$ cat src/rtl/seq_div32.sv
// seq_div32: multi-cycle signed divider, restoring shift-subtract, one quotient
// bit per clock. Quotient on z_low, remainder on z_high; ready pulses once
// when results are valid. Divide-by-zero finishes in a single edge.
module seq_div32 #(
  parameter int unsigned WIDTH = 32
) (
  input  logic             clk,
  input  logic             rst,
  input  logic             start,
  input  logic [WIDTH-1:0] dividend,
  input  logic [WIDTH-1:0] divisor,
  output logic             busy,
  output logic             ready,
  output logic [WIDTH-1:0] z_low,
  output logic [WIDTH-1:0] z_high,
  output logic             div_by_zero
);

  localparam int unsigned CW = $clog2(WIDTH);

  typedef enum logic [1:0] {IDLE, RUN, FIX} state_t;

  state_t           state;
  logic [CW-1:0]    count;
  logic [WIDTH-1:0] quo;
  logic [WIDTH-1:0] dvs;
  logic [WIDTH:0]   rem;
  logic             qneg;
  logic             rneg;

  logic [WIDTH-1:0] dvd_abs;
  logic [WIDTH-1:0] dvs_abs;
  logic [WIDTH:0]   rem_sh;
  logic [WIDTH:0]   trial;
  logic [WIDTH-1:0] quo_sh;

  // Operand magnitudes and one restoring iteration step.
  // Magnitudes are unsigned, so |0x80000000| stays 0x80000000.
  always_comb begin
    dvd_abs = dividend[WIDTH-1] ? ('0 - dividend) : dividend;
    dvs_abs = divisor[WIDTH-1]  ? ('0 - divisor)  : divisor;
    rem_sh  = (rem << 1) | {{WIDTH{1'b0}}, quo[WIDTH-1]};
    trial   = rem_sh - {1'b0, dvs};
    quo_sh  = {quo[WIDTH-2:0], ~trial[WIDTH]};
  end

  // Control FSM, datapath registers and registered outputs.
  always_ff @(posedge clk) begin
    if (rst) begin
      state       <= IDLE;
      count       <= '0;
      quo         <= '0;
      dvs         <= '0;
      rem         <= '0;
      qneg        <= 1'b0;
      rneg        <= 1'b0;
      busy        <= 1'b0;
      ready       <= 1'b0;
      z_low       <= '0;
      z_high      <= '0;
      div_by_zero <= 1'b0;
    end else begin
      ready <= 1'b0;
      unique case (state)
        IDLE: begin
          if (start) begin
            if (divisor == '0) begin
              z_low       <= '1;
              z_high      <= dividend;
              div_by_zero <= 1'b1;
              ready       <= 1'b1;
            end else begin
              quo         <= dvd_abs;
              dvs         <= dvs_abs;
              rem         <= '0;
              count       <= '0;
              qneg        <= dividend[WIDTH-1] ^ divisor[WIDTH-1];
              rneg        <= dividend[WIDTH-1];
              busy        <= 1'b1;
              div_by_zero <= 1'b0;
              state       <= RUN;
            end
          end
        end
        RUN: begin
          rem   <= trial[WIDTH] ? rem_sh : trial;
          quo   <= quo_sh;
          count <= count + 1'b1;
          if (count == CW'(WIDTH - 1)) state <= FIX;
        end
        FIX: begin
          z_low  <= qneg ? ('0 - quo) : quo;
          z_high <= rneg ? ('0 - rem[WIDTH-1:0]) : rem[WIDTH-1:0];
          ready  <= 1'b1;
          busy   <= 1'b0;
          state  <= IDLE;
        end
        default: state <= IDLE;
      endcase
    end
  end

endmodule

$ cat config.mk
export PLATFORM = asap7
export DESIGN_NAME = seq_div32
export DESIGN_NICKNAME = d
export VERILOG_FILES = /design/src/rtl/seq_div32.sv
export SDC_FILE = /design/constraint.sdc
export NUM_CORES = 1
export LEC_CHECK = 0
export BUFFER_PORTS_ARGS = -buffer_cell BUFx4_ASAP7_75t_R
export CORE_MARGIN = 1
export CORE_UTILIZATION = 45
export CORNER = BC
export DETAILED_ROUTE_END_ITERATION = 8
export GPL_TIMING_DRIVEN = 0
export PLACE_DENSITY_LB_ADDON = 0.08
export SYNTH_ARGS = -nofsm -noshare
export SYNTH_HDL_FRONTEND = slang
export SYNTH_SLANG_ARGS = --single-unit
$ cat constraint.sdc
# times in ps, capacitances in fF
create_clock -name clk -period 506 [get_ports clk]
set_input_delay 50.6 -clock clk [delete_from_list [all_inputs] [get_ports clk]]
set_output_delay 50.6 -clock clk [all_outputs]
set_load 3 [all_outputs]
==> flow_metrics.tcl, run 1 <==
set metrics [dict create \
    status "completed" \
    fillers 2258 \
    ys_seq_elements 172 \
    worst_clock_skew_ps 5.98 \
    place_ws_ps 96.8 \
    syn_area_per_cell_um2 0.122 \
    cts_hold_buf 0 \
    dieHeight_um 22.6 \
    grt-ovfl-total 0 \
    drv_slew 0 \
    dr.pass1.iters 5 \
    drt_first_iter_violations 306 \
    cts_resized 0 \
    syn_nets 1627 \
    finalSetupViolCount 0 \
    max_freq_mhz 2390 \
    rows 75 \
    grt_pass1_wl_mm 7.68 \
    wl_per_cell_um 2.82 \
    synthCells 1559 \
    fin_tns_setup_ps 0 \
    cts-root-buf "BUFx4" \
    cts_tree "built" \
    leakagePower_nw 154 \
    place_area_um2 209 \
    critical_path_class "flip-flop to flip-flop" \
    reg2reg_depth 14 \
    final_cell_mix "DFFHQNx1, INVx1, XNOR2x2" \
    ff2ff_setup_slack_ps 88 \
    fin_area_um2 214 \
    synth_flop_cell "DFFHQNx1" \
    ios 134 \
    numCtsBuffers 17 \
    rsz0062_at_grt "no" \
    worst_pin_slew_ps 81.7 \
    hold_depth 3 \
    drive_gt1_frac 0.448 \
    fp.coreArea_um2 416 \
    hpwl_mm 4.22 \
    arrival_ps 473 \
    clk_transition_reported_paths_ps 14 \
    netlist_area_um2 191 \
    wl_m3_mm 2.77 \
    hp-class "input port to flip-flop" \
    worst_slack_ps 88.1 \
    grt_pass1_vias 13200 \
    die-width_um 22.6 \
    synth_compound_area_frac 0.281 \
    synthDistinctLibCells 45 \
    clk_latency_ps 67 \
    wl_m4_um 359 \
    diodes 0 \
    wl_m2_mm 2.06 \
    ant_nets 0 \
    yosys.area_share.simple 0.212 \
    fp.dieArea_um2 511 \
    async_reset_ff_frac 0 \
    start_kind "flip-flop" \
    ir_worst_vdd_uv 2730 \
    layout_commonest_cell "DFFHQNx1" \
    drt_wl_total_mm 5.29 \
    grt_start_max_net_pins 17 \
    post_cts.repair.setup_buffers 0 \
    synth_comb_area_leader "compound AO/OA/AOI/OAI gates" \
    min-delay-start "dividend[30]" \
    syn2layout_area_growth_pct 12.2 \
    r2r_start "quo[31]$_SDFFE_PP0P_" \
    cts_sinks 172 \
    path_max_fanout 10 \
    initial_utilization 0.459 \
    vias 15000 \
    gp_congestion 0.625 \
    grt_use_total 0.123 \
    power_mw 1.86 \
    drv_cap 0 \
    crit_path_end_kind "flip-flop" \
    yosys_warnings 1 \
    ctsHtreeMaxLevel 4 \
    max-slew-margin-rel 0.745 \
    powerDensity_mw_per_mm2 8670 \
    io_buffers 133 \
    cts_buffer_depth 2 \
    drcViolationCount 0 \
    ys_seq_area_frac 0.263 \
    routed_via_density 8.02 \
    finalCriticalPeriod_ps 418 \
    synth-xor-area-share 0.146 \
    timing.final.crit_share 0.826 \
    nets 1779 \
    synthAdderAreaFrac 0.0128 \
    worstSetupStartpoint "quo[31]$_SDFFE_PP0P_" \
    hold_viol_final 0 \
    cp_data_required_time_ps 561 \
]
[cell usage after synthesis, drive strengths merged, types with 31 or more instances]
cell	instances	area (um2)
INV	165	7.22
OA21	66	6.74
XOR2	31	4.97
AND2	94	8.28
AO21	122	10.7
NAND2	82	7.23
OR3	84	7.38
AO32	31	3.62
AO221	34	4.96
DFFHQN	172	50.2
BUF	119	9.04
XNOR2	143	23.0
OR2	31	2.71
AND3	71	6.33
OAI21	37	4.32
OA211	88	10.3
[metrics by stage]
| step | hold slack, ps | utilization | cells |
|---|---|---|---|
| 4_1_cts | 2.13 | 0.516 | 1873 |
| 6_report | 6.56 | 0.516 | 1873 |
| 5_1_grt | 1.74 | 0.516 | 1873 |
| 2_1_floorplan | 35.1 | - | 1559 |
| 3_3_place_gp | 36.1 | 0.503 | 1842 |
| 3_5_place_dp | 36.3 | 0.503 | 1842 |
[cell families (layout without fill, tap and decap cells)]
| group | count (synthesis) | count (layout) |
|---|---|---|
| compound gates | 467 | 467 |
| xor+xnor | 174 | 174 |
| fa+ha+maj | 18 | 18 |
| buf+inv | 284 | 448 |
| flops | 172 | 172 |
| simple gates | 444 | 444 |
[critical path, cell delays in order, from the launching register on]
cell and delay [ps]:
DFFHQNx1 35, BUFx2 27, NAND2x1 19, FAx1 21, INVx1 12, MAJx2 19
MAJx2 21, AO21x1 28, AO21x1 19, AOI211x1 29, OAI21x1 44, XNOR2x2 44
BUFx3 28, OR5x1 37, NAND2x1 12
[routing by layer]
layer  vias to the layer above  part of all wire  GRT usage
M7                           -                 0          0
M5                           0             0.019     0.0231
M4                          97             0.068     0.0194
M6                           0                 0          0
M1                        5752                 -          -
M2                        8410              0.39      0.278
M3                         759              0.52      0.273
[final cells by class]
| class | instances | area (um2) | share of cell area |
|---|---|---|---|
| multi-input combinational | 1103 | 125 | 0.581 |
| sequential | 172 | 50.2 | 0.234 |
| timing repair buffer | 133 | 13.6 | 0.0634 |
| buffer | 119 | 9.04 | 0.0422 |
| inverter | 165 | 7.22 | 0.0337 |
| clock buffer | 24 | 4.78 | 0.0223 |
| tap | 150 | 4.37 | 0.0204 |
| clock inverter | 7 | 0.583 | 0.00272 |
[power by group]
group | switching, mW | internal [mW] | leakage [nW]
Sequential | 0.0300 | 0.552 | 28.1
Combinational | 0.382 | 0.412 | 121
Clock | 0.212 | 0.269 | 4.94
Total | 0.624 | 1.23 | 154
[flip-flops by register name, indices dropped and copies added, names as in the netlist, 2 cells and up]
register / cells
state: 2
rem: 32
count: 5
z_low: 32
quo: 32
z_high: 32
dvs: 32
[path summary, 6_finish.rpt]
path                       endpoint
max            rem[25]$_SDFFE_PP0P_
max reg2reg    rem[25]$_SDFFE_PP0P_
min reg2reg  z_high[2]$_SDFFE_PP0P_
min            quo[30]$_SDFFE_PP0P_
Power figures use the tool's default switching activity.
==> inputs of run 2 (changes only) <==
--- a/config.mk
+++ b/config.mk
@@ -5,6 +5,7 @@
 export SDC_FILE = /design/constraint.sdc
 export NUM_CORES = 1
 export LEC_CHECK = 0
+export ABC_AREA = 1
 export BUFFER_PORTS_ARGS = -buffer_cell BUFx4_ASAP7_75t_R
 export CORE_MARGIN = 1
 export CORE_UTILIZATION = 45
==> constraint.sdc (replaced) <==
# times in ps, capacitances in fF
create_clock -name clk -period 370 [get_ports clk]
set_input_delay 37 -clock clk [delete_from_list [all_inputs] [get_ports clk]]
set_output_delay 37 -clock clk [all_outputs]
set_load 3 [all_outputs]
==> flow_metrics.tcl, run 2 <==
set metrics [dict create \
    ir_worst_vdd_uv 7220 \
    drv_slew 0 \
    fp.coreArea_um2 506 \
    hold_end "z_high[8]$_SDFFE_PP0P_" \
    finalCriticalPeriod_ps 327 \
    arrival_ps 375 \
    crit_path_cell_trace "BUFx3, INVx1, FAx1, INVx1, OAI21x1, AOI21x1, NAND2x1, AOI21x1, OAI21x1, NAND3x1, NAND2x2, BUFx6f, AOI21x1, NAND2x1, AOI21x1" \
    min-delay-start "dividend[8]" \
    ys_top_cells_by_area "DFFHQNx1, AOI21x1, NAND2x1" \
    synth_area_leader_cell "DFFHQNx1" \
    synthCells 2055 \
    wl_per_cell_um 2.54 \
    worst_pin_slew_ps 80.9 \
    final_cell_mix "INVx1, AOI21x1, NAND2x1" \
    grt_pass1_wl_mm 9.07 \
    post_cts.repair.setup_buffers 0 \
    ys_seq_elements 172 \
    syn2layout_area_growth_pct 12.2 \
    worst_clock_skew_ps 7.14 \
    clk_transition_reported_paths_ps 11 \
    ys_seq_area_frac 0.218 \
    dr.pass1.iters 4 \
    die-width_um 24.6 \
    grt-ovfl-total 0 \
    layout_commonest_cell "INVx1" \
    place_ws_ps 45.7 \
    rows 83 \
    io_buffers 130 \
    critical_path_class "flip-flop to flip-flop" \
    status "completed" \
    drcViolationCount 0 \
    nets 2299 \
    dieHeight_um 24.6 \
    crit_path_end_kind "flip-flop" \
    initial_utilization 0.454 \
    synthDistinctLibCells 35 \
    async_reset_ff_frac 0 \
    crit_path_frequent_cell "AOI21x1" \
    max-slew-margin-rel 0.747 \
    netlist_area_um2 230 \
    max_freq_mhz 3060 \
    cts_sinks 172 \
    cts_buffer_depth 2 \
    numCtsBuffers 17 \
    path_max_fanout 10 \
    synth_common_cells "INVx1, AOI21x1, NAND2x1, NOR2x1, OAI21x1" \
    clk_latency_ps 64 \
    drt_wl_total_mm 6.11 \
    gp_congestion 0.619 \
    start_kind "flip-flop" \
    cts_tree "built" \
    grt_start_max_net_pins 17 \
    yosys_warnings 1 \
    crit_slowest_cell "DFFHQNx1" \
    leakagePower_nw 174 \
    drv_cap 0 \
    worstReg2RegEnd "rem[28]$_SDFFE_PP0P_" \
    worst_slack_ps 43.3 \
    synth_flop_cell "DFFHQNx1" \
    max_stage_delay_ps 35 \
    cts-root-buf "BUFx8" \
    grt_use_total 0.123 \
    hold_depth 4 \
    reg2reg_depth 15 \
    fin_tns_setup_ps 0 \
    syn_area_per_cell_um2 0.112 \
    vias 17600 \
    diodes 0 \
    r2r_start "rem[0]$_SDFFE_PP0P_" \
    fin_area_um2 258 \
    timing.hold.ws_ps 5.88 \
    ctsHtreeMaxLevel 4 \
    finalSetupViolCount 0 \
    place_area_um2 248 \
    ff2ff_setup_slack_ps 43 \
    powerDensity_mw_per_mm2 19500 \
    syn_nets 2123 \
    rsz0062_at_grt "no" \
    cts_resized 0 \
    timing.final.crit_share 0.883 \
    drt_first_iter_violations 192 \
    power_mw 5.04 \
    routed_via_density 7.29 \
    drive_gt1_frac 0.268 \
    ios 134 \
    hp-class "input port to flip-flop" \
    hold_viol_final 0 \
    fp.dieArea_um2 605 \
    cp_data_required_time_ps 418 \
    grt_pass1_vias 16000 \
    synth_top_area_frac 0.218 \
    yosysMostFrequentCell "INVx1" \
    ant_nets 0 \
    hpwl_mm 5.10 \
]
[run 2: timing repair]
action / in CTS / in global routing
hold endpoints to repair: 28 / 0
hold buffers: 27 / 0
endpoints found under the setup margin: 0 / 0
[run 2: layout make-up]
type | count | area [um2]
clock buffer | 25 | 7.12
multi-input combinational | 1474 | 157
inverter | 295 | 13.2
tap | 166 | 4.84
fill | 2837 | 248
buffer | 114 | 9.23
timing repair buffer | 157 | 15.2
clock inverter | 7 | 0.948
sequential | 172 | 50.2
[run 2: layer usage]
metal	vias to the layer above	GRT usage	wire, um
M2	9668	0.263	2350
M4	126	0.0256	371
M7	-	0	0
M1	6993	-	-
M5	5	0.0281	148
M6	0	0	2
M3	767	0.273	3240
[run 2: cell families (layout without fill, tap and decap cells)]
family | Yosys count | after routing | synth area share
compound gates | 703 | 703 | 0.338
simple gates | 661 | 661 | 0.269
buf+inv | 409 | 598 | 0.0975
flops | 172 | 172 | 0.218
xor+xnor | 109 | 109 | 0.0766
fa+ha+maj | 1 | 1 | 0.000888
[run 2: critical path, delay by kind of cell, from the launching register on]
kind	cells	cell delay, ps
simple gates	4	58
fa+ha+maj	1	31
compound gates	6	84
flops	1	35
buf+inv	4	94
[run 2: power breakdown]
part / internal (mW) / leakage [nW] / switching (mW)
combinational: 1.19 / 138 / 2.06
sequential: 0.816 / 28.1 / 0.0694
clock: 0.563 / 7.69 / 0.339
total: 2.57 / 174 / 2.47
[run 2: worst max path at each step]
stage	from	to	slack, ps
after floorplan	rem[0]$_SDFFE_PP0P_	rem[31]$_SDFFE_PP0P_	81
after global placement	rem[0]$_SDFFE_PP0P_	rem[28]$_SDFFE_PP0P_	46
after detailed placement	rem[0]$_SDFFE_PP0P_	rem[28]$_SDFFE_PP0P_	46
after CTS	rem[0]$_SDFFE_PP0P_	rem[22]$_SDFFE_PP0P_	43
after global routing	rem[0]$_SDFFE_PP0P_	rem[28]$_SDFFE_PP0P_	28
final	rem[0]$_SDFFE_PP0P_	rem[28]$_SDFFE_PP0P_	43
[run 2: stage by stage]
step,utilization,std cells
final,0.510,2410
after global routing,0.510,2410
after global placement,0.490,2351
after floorplan,-,2055
after detailed placement,0.490,2351
after CTS,0.510,2410
